The PDK used here is IHP SG13G2 with a modified .lib file: the timing, capacitance and power values were changed, while the .lef, .gds and wire RC files are unchanged. All results below are for the modified .lib, and differ from what the original PDK gives.

## config.mk

```make
export PLATFORM = ihp-sg13g2
export DESIGN_NAME = pwm_channel
export DESIGN_NICKNAME = d
export VERILOG_FILES = /design/src/rtl/pwm_pkg.sv /design/src/rtl/pwm_prescaler.sv /design/src/rtl/pwm_channel.sv
export SDC_FILE = /design/constraint.sdc
export NUM_CORES = 1
export LEC_CHECK = 0
export BUFFER_PORTS_ARGS = -buffer_cell sg13g2_buf_2
export CAP_MARGIN = 15
export CORE_ASPECT_RATIO = 2
export CORE_UTILIZATION = 54
export DETAILED_ROUTE_END_ITERATION = 10
export LIB_FILES = /design/modified/sg13g2_stdcell_typ_1p20V_25C.lib
export PLACE_DENSITY_LB_ADDON = 0.2
export SLEW_MARGIN = 20
export SYNTH_ARGS = -nofsm -noshare
export SYNTH_HDL_FRONTEND = slang
export SYNTH_HIERARCHICAL = 1
export SYNTH_SLANG_ARGS = --single-unit
```

## constraint.sdc

```tcl
create_clock -name clk -period 1.3 [get_ports clk]
set_input_delay 0.195 -clock clk [delete_from_list [all_inputs] [get_ports clk]]
set_output_delay 0.195 -clock clk [all_outputs]
set_load 0.05 [all_outputs]
```

## src/rtl/pwm_pkg.sv

```systemverilog
// pwm_pkg: write-select codes and reset values shared by the PWM channel files.
package pwm_pkg;

  // Write target encoding for wr_sel.
  localparam logic [1:0] SEL_PRESC  = 2'd0;
  localparam logic [1:0] SEL_PERIOD = 2'd1;
  localparam logic [1:0] SEL_DUTY   = 2'd2;
  localparam logic [1:0] SEL_DT     = 2'd3;

  // Reset values, sliced down to each register's width where they are used.
  localparam logic [31:0] RST_PRESC  = 32'h0000_0000;
  localparam logic [31:0] RST_PERIOD = 32'hFFFF_FFFF;
  localparam logic [31:0] RST_DUTY   = 32'h0000_0000;
  localparam logic [31:0] RST_DT     = 32'h0000_0000;
  localparam logic [31:0] RST_CNT    = 32'h0000_0000;
  localparam logic        RST_OUT    = 1'b0;

endpackage

```

## src/rtl/pwm_prescaler.sv

```systemverilog
// pwm_prescaler: divides clk by (presc + 1); tick marks the last cycle of each division.
module pwm_prescaler
  import pwm_pkg::*;
#(
  parameter int unsigned PRESC_WIDTH = 8
) (
  input  logic                   clk,
  input  logic                   rst,
  input  logic                   en,
  input  logic [PRESC_WIDTH-1:0] presc,
  output logic                   tick
);

  logic [PRESC_WIDTH-1:0] pcnt_q;

  assign tick = en && (pcnt_q == presc);

  // Count 0..presc while enabled, held at zero when idle.
  always_ff @(posedge clk) begin
    if (rst || !en) begin
      pcnt_q <= RST_CNT[PRESC_WIDTH-1:0];
    end else if (tick) begin
      pcnt_q <= '0;
    end else begin
      pcnt_q <= pcnt_q + 1'b1;
    end
  end

endmodule

```

## src/rtl/pwm_channel.sv

```systemverilog
// pwm_channel: one PWM channel with prescaler, period counter, duty compare and
// double-buffered configuration. Optional dead-time / complementary output is
// enabled with the PWM_DEADTIME_EN macro.
// PRESC_WIDTH and DT_WIDTH must not exceed WIDTH (wr_data is truncated into them).
module pwm_channel
  import pwm_pkg::*;
#(
  parameter int unsigned WIDTH       = 8,
  parameter int unsigned PRESC_WIDTH = 8,
  parameter int unsigned DT_WIDTH    = 4
) (
  input  logic             clk,
  input  logic             rst,
  input  logic             en,
  input  logic             wr_en,
  input  logic [1:0]       wr_sel,
  input  logic [WIDTH-1:0] wr_data,
  output logic             pwm,
`ifdef PWM_DEADTIME_EN
  output logic             pwm_n,
`endif
  output logic             period_end,
  output logic             upd_pend
);

  logic [PRESC_WIDTH-1:0] presc_sh_q, presc_act_q;
  logic [WIDTH-1:0]       period_sh_q, period_act_q;
  logic [WIDTH-1:0]       duty_sh_q, duty_act_q;
  logic [WIDTH-1:0]       cnt_q;
  logic                   tick, wrap, load, wr_ok, raw;
  logic                   pwm_q, pe_q, pend_q;

`ifdef PWM_DEADTIME_EN
  assign wr_ok = wr_en;
`else
  assign wr_ok = wr_en && (wr_sel != SEL_DT);
`endif

  pwm_prescaler #(
    .PRESC_WIDTH (PRESC_WIDTH)
  ) u_prescaler (
    .clk   (clk),
    .rst   (rst),
    .en    (en),
    .presc (presc_act_q),
    .tick  (tick)
  );

  // tick already implies en; an idle channel reloads its active copy every cycle.
  assign wrap = tick && (cnt_q == period_act_q);
  assign load = !en || wrap;
  assign raw  = (cnt_q < duty_act_q);

  // Shadow registers take writes; the active copy below still sees the pre-write value.
  always_ff @(posedge clk) begin
    if (rst) begin
      presc_sh_q  <= RST_PRESC[PRESC_WIDTH-1:0];
      period_sh_q <= RST_PERIOD[WIDTH-1:0];
      duty_sh_q   <= RST_DUTY[WIDTH-1:0];
    end else if (wr_ok) begin
      case (wr_sel)
        SEL_PRESC:  presc_sh_q  <= wr_data[PRESC_WIDTH-1:0];
        SEL_PERIOD: period_sh_q <= wr_data;
        SEL_DUTY:   duty_sh_q   <= wr_data;
        default:    ;
      endcase
    end
  end

  // Active registers follow the shadow at each period boundary or while idle.
  always_ff @(posedge clk) begin
    if (rst) begin
      presc_act_q  <= RST_PRESC[PRESC_WIDTH-1:0];
      period_act_q <= RST_PERIOD[WIDTH-1:0];
      duty_act_q   <= RST_DUTY[WIDTH-1:0];
    end else if (load) begin
      presc_act_q  <= presc_sh_q;
      period_act_q <= period_sh_q;
      duty_act_q   <= duty_sh_q;
    end
  end

  // Pending flag: a write wins over a simultaneous load so the new value is not lost.
  always_ff @(posedge clk) begin
    if (rst) begin
      pend_q <= RST_OUT;
    end else if (wr_ok) begin
      pend_q <= 1'b1;
    end else if (load) begin
      pend_q <= 1'b0;
    end
  end

  // Period counter advances on prescaler ticks and wraps after period_act.
  always_ff @(posedge clk) begin
    if (rst || !en) begin
      cnt_q <= RST_CNT[WIDTH-1:0];
    end else if (tick) begin
      cnt_q <= wrap ? '0 : cnt_q + 1'b1;
    end
  end

  // Registered period-end strobe, one cycle after the wrap.
  always_ff @(posedge clk) begin
    if (rst) begin
      pe_q <= RST_OUT;
    end else begin
      pe_q <= wrap;
    end
  end

`ifdef PWM_DEADTIME_EN
  logic [DT_WIDTH-1:0] dt_sh_q, dt_act_q, dcnt_q, dcnt_d;
  logic                phase_q, pwm_n_q;

  // Dead-time shadow/active pair, loaded together with the other registers.
  always_ff @(posedge clk) begin
    if (rst) begin
      dt_sh_q  <= RST_DT[DT_WIDTH-1:0];
      dt_act_q <= RST_DT[DT_WIDTH-1:0];
    end else begin
      if (wr_ok && (wr_sel == SEL_DT)) begin
        dt_sh_q <= wr_data[DT_WIDTH-1:0];
      end
      if (load) begin
        dt_act_q <= dt_sh_q;
      end
    end
  end

  // Restart the gap counter on every raw edge, otherwise run it down to zero.
  always_comb begin
    dcnt_d = '0;
    if (!en) begin
      dcnt_d = '0;
    end else if (raw != phase_q) begin
      dcnt_d = dt_act_q;
    end else if (dcnt_q != '0) begin
      dcnt_d = dcnt_q - 1'b1;
    end
  end

  // Both outputs held low while a gap is running; idle phase counts as low.
  always_ff @(posedge clk) begin
    if (rst) begin
      phase_q <= 1'b0;
      dcnt_q  <= '0;
      pwm_q   <= RST_OUT;
      pwm_n_q <= RST_OUT;
    end else begin
      phase_q <= en && raw;
      dcnt_q  <= dcnt_d;
      pwm_q   <= en && raw && (dcnt_d == '0);
      pwm_n_q <= en && !raw && (dcnt_d == '0);
    end
  end

  assign pwm_n = pwm_n_q;
`else
  // Plain registered compare output.
  always_ff @(posedge clk) begin
    if (rst) begin
      pwm_q <= RST_OUT;
    end else begin
      pwm_q <= en && raw;
    end
  end
`endif

  assign pwm        = pwm_q;
  assign period_end = pe_q;
  assign upd_pend   = pend_q;

endmodule

```

## ihp-sg13g2_excerpts/config.mk

```make
# From ihp-sg13g2/config.mk (excerpt)
# The design's config.mk overrides what is set with ?=.
export DONT_USE_CELLS += \
sg13g2_lgcp_1 \
sg13g2_sighold \
sg13g2_slgcp_1 \
sg13g2_dfrbp_2
export IO_PLACER_V ?= Metal2
export IO_PLACER_H ?= Metal3
export MIN_ROUTING_LAYER    ?= Metal2
export MAX_ROUTING_LAYER    ?= Metal5
```

## ihp-sg13g2_excerpts/tech.lef

```lef
# From ihp-sg13g2/lef/sg13g2_tech.lef (excerpt)
LAYER Metal1
  TYPE ROUTING ;
  DIRECTION HORIZONTAL ;
  PITCH 0.42 ;
  WIDTH 0.16 ;
END Metal1
LAYER Metal2
  TYPE ROUTING ;
  DIRECTION VERTICAL ;
  PITCH 0.48 ;
  WIDTH 0.20 ;
END Metal2
LAYER Metal3
  TYPE ROUTING ;
  DIRECTION HORIZONTAL ;
  PITCH 0.42 ;
  WIDTH 0.20 ;
END Metal3
LAYER Metal4
  TYPE ROUTING ;
  DIRECTION VERTICAL ;
  PITCH 0.48 ;
  WIDTH 0.20 ;
END Metal4
LAYER Metal5
  TYPE ROUTING ;
  DIRECTION HORIZONTAL ;
  PITCH 0.42 ;
  WIDTH 0.20 ;
END Metal5
# From ihp-sg13g2/lef/sg13g2_stdcell.lef (excerpt)
SITE CoreSite
  CLASS CORE ;
  SIZE 0.48 BY 3.78 ;
END CoreSite
```

## ihp-sg13g2_excerpts/setRC.tcl

```tcl
# From ihp-sg13g2/setRC.tcl (excerpt)
# kohm/um and pF/um, for estimates until the routed wires are extracted.
set_layer_rc -layer Metal2 -resistance 2.53519E-03 -capacitance 1.69121E-04
set_layer_rc -layer Metal3 -resistance 1.54329E-03 -capacitance 1.82832E-04
set_layer_rc -layer Metal4 -resistance 6.31424E-04 -capacitance 1.66454E-04
set_layer_rc -layer Metal5 -resistance 6.84051E-04 -capacitance 8.57431E-05
set_wire_rc -signal -resistance 2.07259E-03 -capacitance 1.73072E-04
set_wire_rc -clock -resistance 2.48603E-03 -capacitance 1.44812E-04
```

## ihp-sg13g2_excerpts/modified/cells.lib

```liberty
/* modified .lib (not the original values) */
/* Excerpt of the modified library that the flow read. It holds, for a selection of cell families,
   the type with the most instances after synthesis of run 1. It also covers part of the worst setup
   path after synthesis of run 1. Some of that path's arcs have their delay table, with only the
   index points near the path's slews and loads. Where several tables fit an arc's edges, the
   slowest sets its delay; tables that set no delay on this path are left out. Further tables are
   examples, with their first few index points only. Everything else is left out. */
/* /design/modified/sg13g2_stdcell_typ_1p20V_25C.lib (modified) */
library (sg13g2_stdcell_typ_1p20V_25C) {
  delay_model : table_lookup;
  capacitive_load_unit (1,pf);
  leakage_power_unit : "1pW";
  time_unit : "1ns";
  voltage_unit : "1V";
  nom_voltage : 1.2;
  power_lut_template (POWER_7x7ds1) {
    variable_1 : input_transition_time;
    variable_2 : total_output_net_capacitance;
  }
  lu_table_template (TIMING_DELAY_7x7ds1) {
    variable_1 : input_net_transition;
    variable_2 : total_output_net_capacitance;
  }
  power_lut_template (passive_POWER_7x1ds1) {
    variable_1 : input_transition_time;
  }
  cell (sg13g2_a21oi_1) {
    area : 9.072;
    cell_leakage_power : 81.2787;
    pin (Y) {
      direction : "output";
      function : "!((A1*A2)+B1)";
      timing () {
        related_pin : "A1";
        timing_sense : negative_unate;
        timing_type : combinational;
        cell_rise (TIMING_DELAY_7x7ds1) {
          index_1 ("0.0186, 0.0966");
          index_2 ("0.001, 0.0234");
          values ( \
            "0.0384664, 0.146536", \
            "0.0595712, 0.173153" \
          );
        }
      }
    }
    pin (A1) {
      direction : "input";
      capacitance : 0.00358656;
    }
    pin (A2) {
      direction : "input";
      capacitance : 0.00362889;
    }
    pin (B1) {
      direction : "input";
      capacitance : 0.00342517;
    }
  }
  cell (sg13g2_and2_1) {
    area : 9.072;
    cell_leakage_power : 82.566;
    pin (X) {
      direction : "output";
      function : "(A*B)";
      timing () {
        related_pin : "B";
        timing_sense : positive_unate;
        timing_type : combinational;
        cell_fall (TIMING_DELAY_7x7ds1) {
          index_1 ("0.0186, 0.0966, 0.174, 0.3294");
          index_2 ("0.001, 0.0234");
          values ( \
            "0.0921672, 0.176948", \
            "0.146049, 0.232525", \
            "0.181293, 0.269791", \
            "0.231318, 0.325033" \
          );
        }
      }
    }
    pin (A) {
      direction : "input";
      capacitance : 0.00312735;
    }
    pin (B) {
      direction : "input";
      capacitance : 0.00311943;
    }
  }
  cell (sg13g2_buf_1) {
    area : 7.2576;
    cell_leakage_power : 115.833;
    pin (X) {
      direction : "output";
      function : "A";
    }
    pin (A) {
      direction : "input";
      capacitance : 0.00239919;
    }
  }
  cell (sg13g2_buf_4) {
    area : 14.5152;
    pin (X) {
      direction : "output";
      function : "A";
      timing () {
        related_pin : "A";
        timing_sense : positive_unate;
        timing_type : combinational;
        cell_fall (TIMING_DELAY_7x7ds1) {
          index_1 ("0.0186, 0.0966, 0.174");
          index_2 ("0.001, 0.0936");
          values ( \
            "0.0512046, 0.10385", \
            "0.081873, 0.135345", \
            "0.10211, 0.157293" \
          );
        }
      }
    }
    pin (A) {
      direction : "input";
      capacitance : 0.00392428;
    }
  }
  cell (sg13g2_dfrbpq_1) {
    area : 48.9888;
    cell_leakage_power : 301.204;
    pin (Q) {
      direction : "output";
      function : "IQ";
      timing () {
        related_pin : "CLK";
        timing_sense : non_unate;
        timing_type : rising_edge;
        cell_rise (TIMING_DELAY_7x7ds1) {
          index_1 ("0.0186, 0.0966, 0.174");
          index_2 ("0.001, 0.0234, 0.039");
          values ( \
            "0.17038, 0.241496, 0.28871", \
            "0.211332, 0.283075, 0.330416", \
            "0.239312, 0.310923, 0.358251" \
          );
        }
      }
    }
    pin (CLK) {
      direction : "input";
      capacitance : 0.00293586;
      internal_power () {
        rise_power (passive_POWER_7x1ds1) {
          index_1 ("0.0186, 0.0966");
          values ( \
            "0.0122619, 0.0118332" \
          );
        }
      }
    }
    pin (D) {
      direction : "input";
      capacitance : 0.0015048;
    }
    pin (RESET_B) {
      direction : "input";
      capacitance : 0.00539186;
    }
    ff (IQ,IQN) {
      clear : "RESET_B'";
      clocked_on : "CLK";
      next_state : "D";
    }
  }
  cell (sg13g2_inv_1) {
    area : 5.4432;
    cell_leakage_power : 45.9923;
    pin (Y) {
      direction : "output";
      function : "!(A)";
      timing () {
        related_pin : "A";
        timing_sense : negative_unate;
        timing_type : combinational;
        cell_rise (TIMING_DELAY_7x7ds1) {
          index_1 ("0.0186, 0.0966, 0.174");
          index_2 ("0.001, 0.0234");
          values ( \
            "0.0302301, 0.124798", \
            "0.0585551, 0.187247", \
            "0.0727052, 0.236714" \
          );
        }
      }
    }
    pin (A) {
      direction : "input";
      capacitance : 0.00384238;
    }
  }
  cell (sg13g2_mux2_1) {
    area : 18.144;
    cell_leakage_power : 263.583;
    pin (X) {
      direction : "output";
      function : "(!S*A0)+(S*A1)";
      timing () {
        related_pin : "S";
        timing_sense : negative_unate;
        timing_type : combinational;
        when : "(A0 * !A1)";
        cell_rise (TIMING_DELAY_7x7ds1) {
          index_1 ("0.0186, 0.0966");
          index_2 ("0.001, 0.0234");
          values ( \
            "0.115562, 0.184804", \
            "0.148863, 0.218209" \
          );
        }
      }
      internal_power () {
        related_pin : "S";
        rise_power (POWER_7x7ds1) {
          index_1 ("0.0186, 0.0966, 0.174");
          index_2 ("0.001, 0.0234, 0.039");
          values ( \
            "0.00853216, 0.00888993, 0.00891578", \
            "0.0084463, 0.00878593, 0.00884082", \
            "0.00841698, 0.00869005, 0.00874795" \
          );
        }
      }
    }
    pin (A0) {
      direction : "input";
      capacitance : 0.00336447;
    }
    pin (A1) {
      direction : "input";
      capacitance : 0.00349038;
    }
    pin (S) {
      direction : "input";
      capacitance : 0.00611088;
    }
  }
  cell (sg13g2_nand2_1) {
    area : 7.2576;
    cell_leakage_power : 92.62;
    pin (Y) {
      direction : "output";
      function : "!(A*B)";
    }
    pin (A) {
      direction : "input";
      capacitance : 0.00256848;
    }
    pin (B) {
      direction : "input";
      capacitance : 0.00265053;
    }
  }
  cell (sg13g2_nand4_1) {
    area : 10.8864;
    pin (Y) {
      direction : "output";
      function : "!(A*B*C*D)";
      timing () {
        related_pin : "C";
        timing_sense : negative_unate;
        timing_type : combinational;
        cell_fall (TIMING_DELAY_7x7ds1) {
          index_1 ("0.0186, 0.0966");
          index_2 ("0.001, 0.0234");
          values ( \
            "0.0649356, 0.210833", \
            "0.0859688, 0.235424" \
          );
        }
      }
    }
    pin (A) {
      direction : "input";
      capacitance : 0.00255522;
    }
    pin (B) {
      direction : "input";
      capacitance : 0.0026792;
    }
    pin (C) {
      direction : "input";
      capacitance : 0.00269587;
    }
    pin (D) {
      direction : "input";
      capacitance : 0.00266941;
    }
  }
  cell (sg13g2_nor2b_1) {
    area : 9.072;
    cell_leakage_power : 93.7858;
    pin (Y) {
      direction : "output";
      function : "!(A+!B_N)";
      internal_power () {
        related_pin : "B_N";
        rise_power (POWER_7x7ds1) {
          index_1 ("0.0186, 0.0966");
          index_2 ("0.001, 0.0234");
          values ( \
            "0.00480242, 0.00498652", \
            "0.00469276, 0.00492841" \
          );
        }
      }
    }
    pin (A) {
      direction : "input";
      capacitance : 0.00312812;
    }
    pin (B_N) {
      direction : "input";
      capacitance : 0.00242455;
    }
  }
  cell (sg13g2_nor3_1) {
    area : 9.072;
    pin (Y) {
      direction : "output";
      function : "!(A+B+C)";
      timing () {
        related_pin : "B";
        timing_sense : negative_unate;
        timing_type : combinational;
        cell_rise (TIMING_DELAY_7x7ds1) {
          index_1 ("0.0186, 0.0966");
          index_2 ("0.001, 0.0234, 0.039");
          values ( \
            "0.0677624, 0.256657, 0.386583", \
            "0.0916588, 0.283949, 0.414225" \
          );
        }
      }
    }
    pin (A) {
      direction : "input";
      capacitance : 0.00322175;
    }
    pin (B) {
      direction : "input";
      capacitance : 0.00323382;
    }
    pin (C) {
      direction : "input";
      capacitance : 0.00310167;
    }
  }
  cell (sg13g2_o21ai_1) {
    area : 9.072;
    cell_leakage_power : 111.443;
    pin (Y) {
      direction : "output";
      function : "!((A1+A2)*B1)";
      timing () {
        related_pin : "A1";
        timing_sense : negative_unate;
        timing_type : combinational;
        cell_rise (TIMING_DELAY_7x7ds1) {
          index_1 ("0.0186, 0.0966, 0.174");
          index_2 ("0.001, 0.0234, 0.039");
          values ( \
            "0.0554784, 0.18561, 0.274717", \
            "0.0791391, 0.212507, 0.301848", \
            "0.0945237, 0.235525, 0.325193" \
          );
        }
      }
    }
    pin (A1) {
      direction : "input";
      capacitance : 0.00330412;
    }
    pin (A2) {
      direction : "input";
      capacitance : 0.00327379;
    }
    pin (B1) {
      direction : "input";
      capacitance : 0.00314544;
    }
  }
  cell (sg13g2_or2_1) {
    area : 9.072;
    cell_leakage_power : 82.7244;
    pin (X) {
      direction : "output";
      function : "(A+B)";
      timing () {
        related_pin : "A";
        timing_sense : positive_unate;
        timing_type : combinational;
        cell_rise (TIMING_DELAY_7x7ds1) {
          index_1 ("0.0186, 0.0966");
          index_2 ("0.001, 0.0234");
          values ( \
            "0.0445297, 0.0966494", \
            "0.073889, 0.126422" \
          );
        }
      }
    }
    pin (A) {
      direction : "input";
      capacitance : 0.00259219;
    }
    pin (B) {
      direction : "input";
      capacitance : 0.00241198;
    }
  }
  cell (sg13g2_tiehi) {
    area : 7.2576;
    cell_leakage_power : 62.7114;
    pin (L_HI) {
      direction : "output";
      function : "1";
    }
  }
  cell (sg13g2_xnor2_1) {
    area : 14.5152;
    pin (Y) {
      direction : "output";
      function : "!(A^B)";
      timing () {
        related_pin : "A";
        timing_sense : positive_unate;
        timing_type : combinational;
        when : "B";
        cell_rise (TIMING_DELAY_7x7ds1) {
          index_1 ("0.0186, 0.0966, 0.174, 0.3294");
          index_2 ("0.001, 0.0234");
          values ( \
            "0.0597983, 0.11554", \
            "0.0852062, 0.141756", \
            "0.102586, 0.160047", \
            "0.127706, 0.186982" \
          );
        }
      }
    }
    pin (A) {
      direction : "input";
      capacitance : 0.00652128;
    }
    pin (B) {
      direction : "input";
      capacitance : 0.00590244;
    }
  }
  cell (sg13g2_xor2_1) {
    area : 14.5152;
    cell_leakage_power : 110.89;
    pin (X) {
      direction : "output";
      function : "(A^B)";
    }
    pin (A) {
      direction : "input";
      capacitance : 0.00666451;
    }
    pin (B) {
      direction : "input";
      capacitance : 0.00595731;
    }
  }
}
```

# results with the modified .lib
== The excerpt's cells in the synthesized netlist of run 1 ==
{| class="wikitable"
|+ Instances and area
! cell type !! number !! total area (sq um)
|-
| dfrbpq_1 || 67 || 3282.2
|-
| nor2b_1 || 39 || 353.8
|-
| nand2_1 || 39 || 283.0
|-
| a21oi_1 || 38 || 344.7
|-
| mux2_1 || 24 || 435.5
|-
| xor2_1 || 16 || 232.2
|-
| or2_1 || 16 || 145.2
|-
| xnor2_1 || 14 || 203.2
|-
| buf_1 || 13 || 94.3
|-
| nand4_1 || 8 || 87.1
|-
| inv_1 || 7 || 38.1
|-
| nor3_1 || 6 || 54.4
|-
| o21ai_1 || 6 || 54.4
|-
| buf_4 || 2 || 29.0
|-
| and2_1 || 2 || 18.1
|-
| tiehi || 2 || 14.5
|-
| other types (10) || 47 || 417.3
|-
| total || 346 || 6087.3
|}

== Slew, load and delay along the worst setup path after synthesis of run 1 ==
Ideal clock, no wire load.

* Path type: register to register
* Clock arrival at the launching flip-flop: 0.0000 ns

{| class="wikitable"
|+ Arc by arc
! cell type !! pins !! edges !! input slew (ns) !! load capacitance (pF) !! arc delay (ns)
|-
| dfrbpq_1 || CLK to Q || rise to rise || 0.0000 || 0.0244 || 0.2348
|-
| xnor2_1 || A to Y || rise to rise || 0.1170 || 0.0028 || 0.0943
|-
| nand4_1 || C to Y || rise to fall || 0.0513 || 0.0065 || 0.1097
|-
| nor3_1 || B to Y || fall to rise || 0.0910 || 0.0140 || 0.2010
|-
| nand4_1 || A to Y || rise to fall || 0.2038 || 0.0105 || 0.1597
|-
| and2_1 || B to X || fall to fall || 0.1418 || 0.0038 || 0.1774
|-
| buf_4 || A to X || fall to fall || 0.0403 || 0.0369 || 0.0802
|-
| buf_4 || A to X || fall to fall || 0.0353 || 0.0411 || 0.0806
|-
| mux2_1 || S to X || fall to rise || 0.0376 || 0.0015 || 0.1252
|}

* Arrival: 1.2630 ns
* Required time: 1.1712 ns
* Setup slack: -0.0919 ns

# results with the modified .lib
==> out/results.ini, run 1 <==
[run_status]
status = finished, violations left
violations = fanout limit

[route]
drc_errors = 0
wl_metal4_um = 491
antenna_left = 0
dr.pass1.iters = 4
via_per_inst = 5.17
metal2Wirelength_mm = 6.06
wire_per_inst_um = 19.8
totalWireLength_mm = 9.77
wl_metal3_mm = 3.22
routed-via-count = 2542
drtIter0Drc = 155

[grt]
grt_max_degree = 17
antenna_found_initial = 0
grt_usage = 0.0728
grt_pass1_vias = 2457
overflow = 0
grt_pass1_wl_mm = 15.7

[timing]
worstMarginPinSlew_ps = 234
final-setup-viol-count = 0
fanout_violations = 1
worst_slack_ps = 10.1
fin_worst_skew_ps = 4.41
rsz0062_at_grt = yes
max_freq_mhz = 775
period_minus_slack_ps = 1290
slew_headroom = 0.907
final-hold-violation-count = 0
period_share = 0.992
slew_viol_final = 0

[cts]
cts_tree = done
htreeDepth = 4
cts_buffers = 17
cts.clk_slew.worst_paths_ps = 20
cts-root-buf = buf_8
clockBufferDepth = 2
clkLatencyLatePin_ps = 240
clock-sinks = 67
cts.hold.buffers_added = 0

[floorplanning]
die-area_um2 = 20400
die_w_um = 110
ios = 17
dieHeight_um = 185
core_region_area_um2 = 11000
n_tap_cell = 0
row_count = 39
initial_utilization = 0.555

[job]
maxCapViolations = 0

[synthesis]
synth-seq-cells = 67
yosysWarnings = 4
synth_cell_types = 26
ys.flop_type = dfrbpq_1
avgSynthCellArea_um2 = 17.6
syn_inst = 346
seq_area_frac_synth = 0.539
syn_area_um2 = 6090

[place]
place_area_um2 = 6910
port_buffers = 16
hpwl_mm = 7.56
dp_slack_ps = -34.0
gp_congestion = 0.499

[layout]
nFillCells = 495
final_cell_mix = tiehi, dfrbpq_1, buf_1
diodes = 0
fin_area_um2 = 7890
layout_commonest_cell = tiehi
area_delta_synth_final_pct = 29.7
nNetsFinal = 495
drive_gt1_frac = 0.148

[worst_setup_path]
slowest_delay_ps = 200
start_kind = flip-flop
cpMostUsedCell = buf_2
worst_r2r_endpoint = cnt_q[5]
reg2reg_depth = 12
cp_max_fo = 3
worstSetupPathType = flip-flop to flip-flop
required_ps = 1410
end_kind = flip-flop
crit_buf_inv = 4
cp_top_family = simple AND/OR/NAND/NOR gates
worstSetupStartpoint = presc_act_q[4]
worstPathArrival_ps = 1400
slowest_stage = dfrbpq_2
reg2reg_from = presc_act_q[4]
reg2reg_slack_ps = 10
cp_cell_sequence = xnor2_1, nand4_1, buf_2, nor3_2, buf_1, nand4_1, buf_2, nor2_2, buf_2, nand2_1, xor2_1, nor2_1

[hold_path]
hold_start = wr_data[3]
whs_path_depth = 3
holdPathEnd = duty_sh_q[3]
worstHoldPathType = input port to flip-flop

[power_and_ir_drop]
p_leak_nw = 239
power.density_nw_per_um2 = 788
power_mw = 6.22
peakVddDrop_uv = 14900

## synthesized netlist by cell type, drive strengths merged, types with 4 or more instances
| cell | number | area share |
|---|---|---|
| a21oi | 38 | 0.057 |
| buf | 16 | 0.024 |
| nor2 | 30 | 0.036 |
| xor2 | 16 | 0.038 |
| nor3 | 6 | 0.0089 |
| nand3 | 4 | 0.0060 |
| nand4 | 8 | 0.014 |
| or2 | 16 | 0.024 |
| xnor2 | 14 | 0.033 |
| nand2 | 39 | 0.046 |
| mux2 | 24 | 0.072 |
| nand2b | 5 | 0.0075 |
| inv | 7 | 0.0063 |
| o21ai | 6 | 0.0089 |
| nor2b | 39 | 0.058 |
| dfrbpq | 67 | 0.54 |
## layer usage
layer	GRT usage	vias up	share of wire
Metal5	0	-	0
Metal2	0.223	1068	0.62
Metal3	0.0843	55	0.33
Metal1	-	1419	-
Metal4	0.00431	0	0.050
## worst reg2reg max path, stage delays in order, from the launching register on
cell	delay (ps)
dfrbpq_2	200
xnor2_1	80
nand4_1	130
buf_2	90
nor3_2	80
buf_1	80
nand4_1	70
buf_2	90
nor2_2	70
buf_2	80
nand2_1	50
xor2_1	90
nor2_1	50
## cell type report
cell class,instances,area [um2],share of cell area
flip-flops and latches,67,3290,0.417
multi-input cells,254,2630,0.333
inverters,7,38.1,0.00483
repair buffers,67,575,0.0729
tie cells,67,486,0.0616
clock buffers,30,867,0.110
## cell families (layout without fill, tap and decap cells)
group | after synthesis | count (layout) | synth area share
buffers and inverters | 23 | 104 | 0.0304
muxes | 24 | 24 | 0.0715
other | 2 | 67 | 0.00238
xor gates and xnor gates | 30 | 30 | 0.0715
DFF | 67 | 67 | 0.539
and+or+nand+nor | 154 | 154 | 0.215
AOI/OAI and AO/OA | 46 | 46 | 0.0700
## worst max-delay path by stage
stage                     endpoint  slack [ps]  cells after the start
CTS                 presc_act_q[7]         -50                      8
finish                    cnt_q[5]          10                     12
detailed placement  presc_act_q[4]         -30                      8
global route              cnt_q[7]        -130                     11
global placement          cnt_q[7]         -20                     10
floorplan            duty_act_q[5]          10                      8
## flip-flops by register name, indices dropped and copies added, names as in the netlist
name,cells
cnt_q,8
period_sh_q,8
period_act_q,8
duty_act_q,8
period_end,1
upd_pend,1
presc_sh_q,8
pwm,1
u_prescaler/pcnt_q,8
duty_sh_q,8
presc_act_q,8
## power breakdown
part / internal, mW / total [mW] / switching (mW)
Sequential: 3.09 / 3.11 / 0.0157
Clock: 2.12 / 2.89 / 0.766
Combinational: 0.0971 / 0.227 / 0.130
## per-stage QoR
stage | hold slack [ps] | TNS [ps] | utilization | std cells
floorplan | 278 | 0 | - | 411
CTS | 117 | -668 | 0.714 | 488
detailed placement | 291 | -529 | 0.630 | 456
global route | 122 | -2470 | 0.720 | 492
global placement | 286 | -31.9 | 0.630 | 456
finish | 128 | 0 | 0.720 | 492
## what timing repair did
| action | 4_1_cts | 5_1_grt |
|---|---|---|
| setup buffers | 2 | 7 |
| setup endpoints to repair | 25 | 32 |
| pin swaps | 4 | 6 |
| gates resized for setup | 9 | 13 |
(Power assumes the default switching activity.)
==> inputs of run 2 (changes only) <==
--- a/config.mk
+++ b/config.mk
@@ -7,8 +7,10 @@
 export LEC_CHECK = 0
 export BUFFER_PORTS_ARGS = -buffer_cell sg13g2_buf_2
 export CAP_MARGIN = 15
+export CELL_PAD_IN_SITES_DETAIL_PLACEMENT = 1
+export CELL_PAD_IN_SITES_GLOBAL_PLACEMENT = 1
 export CORE_ASPECT_RATIO = 2
-export CORE_UTILIZATION = 54
+export CORE_UTILIZATION = 45
 export DETAILED_ROUTE_END_ITERATION = 10
 export LIB_FILES = /design/modified/sg13g2_stdcell_typ_1p20V_25C.lib
 export PLACE_DENSITY_LB_ADDON = 0.2
# results with the modified .lib
==> run 2 against run 1 <==
Compared with the run above: the run still ends with fanout limit unresolved; via count decreased by 0.16%; combinational power barely moved; clock-buffer cell count unchanged; non-clock buffer count is 5 lower; sequential cell count unchanged; global-route usage is 0.23 points lower; setup slack gained 15 ps; sequential share of layout area increased by 0.37 points; routed wire length increased by 12%; largest power group unchanged.
==> out/results.ini, run 2 (same netlist as run 1, synthesis figures left out) <==
[run_status]
violations = fanout limit
status = finished, violations left

[layout]
final_cell_mix = tiehi, dfrbpq_1, nor2b_1, buf_1
diodes = 0
area_delta_synth_final_pct = 28.8
drive_gt1_frac = 0.144
nNetsFinal = 490
layout_commonest_cell = tiehi
nFillCells = 871
multiInputGateArea_um2 = 2620
regArea_um2 = 3300
fin_cells = 487

[route]
totalWireLength_mm = 10.9
routed-via-count = 2538
wire_per_inst_um = 22.4
antenna_left = 0
via_per_inst = 5.21
drc_errors = 0
drtIter0Drc = 102
dr.pass1.iters = 4

[power_and_ir_drop]
power_mw = 6.23
combPwrFrac = 0.037
p_int_mw = 5.31
pwr-share-clk = 0.465
switching_share = 0.148
power_frac_seq = 0.498
peakVddDrop_uv = 8980
p_leak_nw = 341
power.density_nw_per_um2 = 795
p_switching_mw = 0.923

[worst_setup_path]
slowest_delay_ps = 240
reg2reg_depth = 6
worstSetupPathType = flip-flop to flip-flop
slowest_stage = and2_2
worstPathArrival_ps = 1380
start_kind = flip-flop
end_kind = flip-flop
worst_r2r_endpoint = presc_act_q[3]
required_ps = 1410
reg2reg_from = cnt_q[3]
cp_cell_sequence = xor2_1, nor4_1, nand4_1, and2_2, buf_8, mux2_1
reg2reg_slack_ps = 30
cp_max_fo = 8

[floorplanning]
die_w_um = 117
row_count = 43
core_region_area_um2 = 13300
dieHeight_um = 199
n_tap_cell = 0
initial_utilization = 0.459
ios = 17
die-area_um2 = 23400

[timing]
fanout_violations = 1
final-setup-viol-count = 0
period_share = 0.980
worstMarginPinSlew_ps = 293
slew_headroom = 0.883
worst_slack_ps = 25.5
finalSetupTns_ps = 0
fin_worst_skew_ps = 6.67
rsz0062_at_grt = yes
max_freq_mhz = 785
slew_viol_final = 0
final-hold-violation-count = 0
period_minus_slack_ps = 1270

[cts]
cts_buffers = 17
clockBufferDepth = 2
cts.clk_slew.worst_paths_ps = 20
htreeDepth = 4
cts.hold.buffers_added = 0
cts_tree = done
clkLatencyLatePin_ps = 240
cts-root-buf = buf_8
clock-sinks = 67

[grt]
overflow = 0
use_metal2 = 0.215
gr-usage-metal3 = 0.0851
grt_pass1_vias = 2723
antenna_found_initial = 0
grt_util_metal4 = 0
busiest_layer = Metal2
grt_max_degree = 17
grt_pass1_wl_mm = 17.6
grt_usage = 0.0705

[place]
hpwl_mm = 8.52
port_buffers = 16
placedCellCount = 454
dp_slack_ps = 27.9
gp_congestion = 0.483

[hold_path]
whs_path_depth = 3
hold_start = wr_data[3]
holdPathEnd = presc_sh_q[3]
worstHoldPathType = input port to flip-flop

[job]
maxCapViolations = 0

[run 2: what timing repair did]
action | CTS | global route
resized for setup | 0 | 17
setup buffers | 0 | 3
endpoints found under the setup margin | 0 | 28
[run 2: critical path: cells and delay by family, from the launching register on]
| family | cells | cell delay [ps] |
|---|---|---|
| XOR/XNOR | 1 | 90 |
| flip-flops | 1 | 200 |
| buffers and inverters | 1 | 100 |
| multiplexers | 1 | 130 |
| AND/OR/NAND/NOR | 3 | 630 |
[run 2: cell type report]
cell class                 count  share of cell area
multi-input combinational    254               0.334
sequential                    67               0.421
inverter                       7             0.00486
timing repair buffer          62              0.0671
tie                           67              0.0620
clock buffer                  30               0.111
[run 2: how the worst max path moves through the flow]
stage,start,end,slack [ps],depth (start not counted)
finish,cnt_q[3],presc_act_q[3],30,6
CTS,u_prescaler/pcnt_q[1],duty_act_q[5],10,7
floorplan,u_prescaler/pcnt_q[4],duty_act_q[5],10,8
detailed placement,u_prescaler/pcnt_q[1],cnt_q[7],30,9
global route,presc_act_q[6],cnt_q[5],-60,11
global placement,u_prescaler/pcnt_q[5],duty_act_q[5],50,7
[run 2: stage by stage]
stage                     utilization  hold slack, ps  instance area (um2)
after CTS                       0.586             128                 7770
after floorplan                     -             278                 6570
final                           0.591             138                 7840
after detailed placement        0.520             290                 6900
after global routing            0.591             125                 7840
after global placement          0.520             286                 6900
[run 2: routing by layer]
layer	wire length [um]	up-vias
Metal1	-	1409
Metal2	6930	1093
Metal3	3610	36
Metal4	348	0
Metal5	0	-
[run 2: power groups by stage]
stage | sequential, mW | clock (mW) | combinational (mW)
3_3_place_gp | 3.12 | 0 | 0.215
2_1_floorplan | 3.13 | 0 | 0.147
3_5_place_dp | 3.13 | 0 | 0.220
5_1_grt | 3.11 | 3.03 | 0.256
6_report | 3.11 | 2.90 | 0.229
4_1_cts | 3.11 | 2.94 | 0.221
==> inputs of run 3 (changes only) <==
--- a/config.mk
+++ b/config.mk
@@ -9,7 +9,7 @@
 export CAP_MARGIN = 15
 export CELL_PAD_IN_SITES_DETAIL_PLACEMENT = 1
 export CELL_PAD_IN_SITES_GLOBAL_PLACEMENT = 1
-export CORE_ASPECT_RATIO = 2
+export CORE_ASPECT_RATIO = 0.7
 export CORE_UTILIZATION = 45
 export DETAILED_ROUTE_END_ITERATION = 10
 export LIB_FILES = /design/modified/sg13g2_stdcell_typ_1p20V_25C.lib
# results with the modified .lib
==> run 3 against run 2 <==
Compared with the run above: the flow finishes with violations (fanout limit, setup timing); final cell count is 1.2% higher; sequential cell count did not move; largest cell class unchanged; total power is 0.98% higher; first-iteration DRC count grew 16%; clock-buffer cell count increased by 2; global-route usage down 0.058 points; setup slack lost 34 ps; critical endpoint is now presc_act_q[1]; critical path depth up 2; sequential share of layout area fell by 0.78 points; via count is 4.1% higher; register-to-register slack worse by 30 ps.
==> out/results.ini, run 3 (same netlist as run 1, synthesis figures left out) <==
[floorplanning]
initial_utilization = 0.464
ios = 17
dieHeight_um = 132
die_w_um = 174
row_count = 25
die-area_um2 = 23000
core_region_area_um2 = 13100
n_tap_cell = 0

[timing]
worst_slack_ps = -8.37
final-setup-viol-count = 5
rsz0062_at_grt = yes
final-hold-violation-count = 0
period_share = 1.01
hold_ws_ps = 125
slew_headroom = 0.882
slew_viol_final = 0
worstMarginPinSlew_ps = 296
fin_worst_skew_ps = 5.22
max_freq_mhz = 764
fanout_violations = 1
finalSetupTns_ps = -23.6
period_minus_slack_ps = 1310

[grt]
grt_pass1_wl_mm = 18.0
grt_max_degree = 17
grt_usage = 0.0699
antenna_found_initial = 0
grt_pass1_vias = 2856
overflow = 0

[layout]
diodes = 0
fin_cells = 493
layout_commonest_cell = tiehi
drive_gt1_frac = 0.168
area_delta_synth_final_pct = 31.2
fin_area_um2 = 7990
nNetsFinal = 494
final_cell_mix = tiehi, dfrbpq_1, buf_1
utilization = 0.609

[cts]
htreeDepth = 4
cts_buffers = 17
cts-root-buf = buf_8
cts_tree = done
clkLatencyLatePin_ps = 240
clock-sinks = 67
cts.clk_slew.worst_paths_ps = 20
clockBufferDepth = 2
cts.hold.buffers_added = 0

[route]
wl_metal3_mm = 5.24
drc_errors = 0
wire_per_inst_um = 23.4
via_per_inst = 5.36
antenna_left = 0
metal2Wirelength_mm = 6.21
routed-via-count = 2641
wl_metal4_um = 78
dr.pass1.iters = 4
totalWireLength_mm = 11.5
drtIter0Drc = 118

[worst_setup_path]
slowest_stage = dfrbpq_2
required_ps = 1410
start_kind = flip-flop
cp_cell_sequence = xnor2_1, nand4_1, nor3_2, nand4_1, and2_1, buf_4, buf_8, mux2_1
slowest_delay_ps = 210
cp_max_fo = 8
end_kind = flip-flop
worstSetupPathType = flip-flop to flip-flop
worstPathArrival_ps = 1420
cpMostUsedCell = nand4_1

[place]
placedCellCount = 454
dp_slack_ps = -4.98
gp_congestion = 0.488
hpwl_mm = 8.31
place_area_um2 = 6930
port_buffers = 16

[power_and_ir_drop]
pwr-share-clk = 0.468
p_switching_mw = 0.959
p_leak_nw = 321
combPwrFrac = 0.038
power_frac_seq = 0.494
p_int_mw = 5.34
switching_share = 0.152
peakVddDrop_uv = 6700
power_mw = 6.29
power.density_nw_per_um2 = 788

[job]
maxCapViolations = 0

[run_status]
status = finished, violations left
violations = fanout limit, setup timing

[hold_path]
worstHoldPathType = input port to flip-flop

-- run 3: path summary, 6_finish.rpt --
path / start / end / slack, ps / cells after the start
max: presc_act_q[1] / presc_act_q[1] / -8 / 8
min: wr_data[2] / presc_sh_q[2] / 130 / 3
max reg2reg: presc_act_q[1] / presc_act_q[1] / -8 / 8
min reg2reg: duty_sh_q[4] / duty_sh_q[4] / 300 / 2
-- run 3: cell type report --
| cell class | count | area [um2] |
|---|---|---|
| sequential | 67 | 3300 |
| fill | 832 | 5120 |
| inverter | 7 | 38.1 |
| tie | 67 | 486 |
| multi-input combinational | 254 | 2670 |
| timing repair buffer | 66 | 606 |
| clock buffer | 32 | 882 |
-- run 3: power by group through the flow --
stage                     Combinational [mW]  Sequential, mW  Clock [mW]
after floorplan                        0.147            3.13           0
after global routing                   0.264            3.11        3.08
after detailed placement               0.220            3.13           0
after CTS                              0.223            3.11        2.99
after global placement                 0.215            3.13           0
final                                  0.240            3.11        2.95
-- run 3: worst max-delay path, delay by kind of cell, from the launching register on --
family | cells | cell delay [ps]
flops | 1 | 210
simple gates | 4 | 600
buf+inv | 2 | 160
mux | 1 | 130
xor+xnor | 1 | 80
-- run 3: timing repair --
action	CTS	global route
gates resized for setup	7	19
setup buffers	0	7
pin swaps	4	7
setup endpoints to repair	19	29
-- run 3: routing by layer --
metal   up-vias  share of wire  GRT usage
Metal1     1412              -          -
Metal2     1209           0.54      0.176
Metal3       20           0.45      0.112
Metal4        0         0.0068          0
Metal5        -              0          0
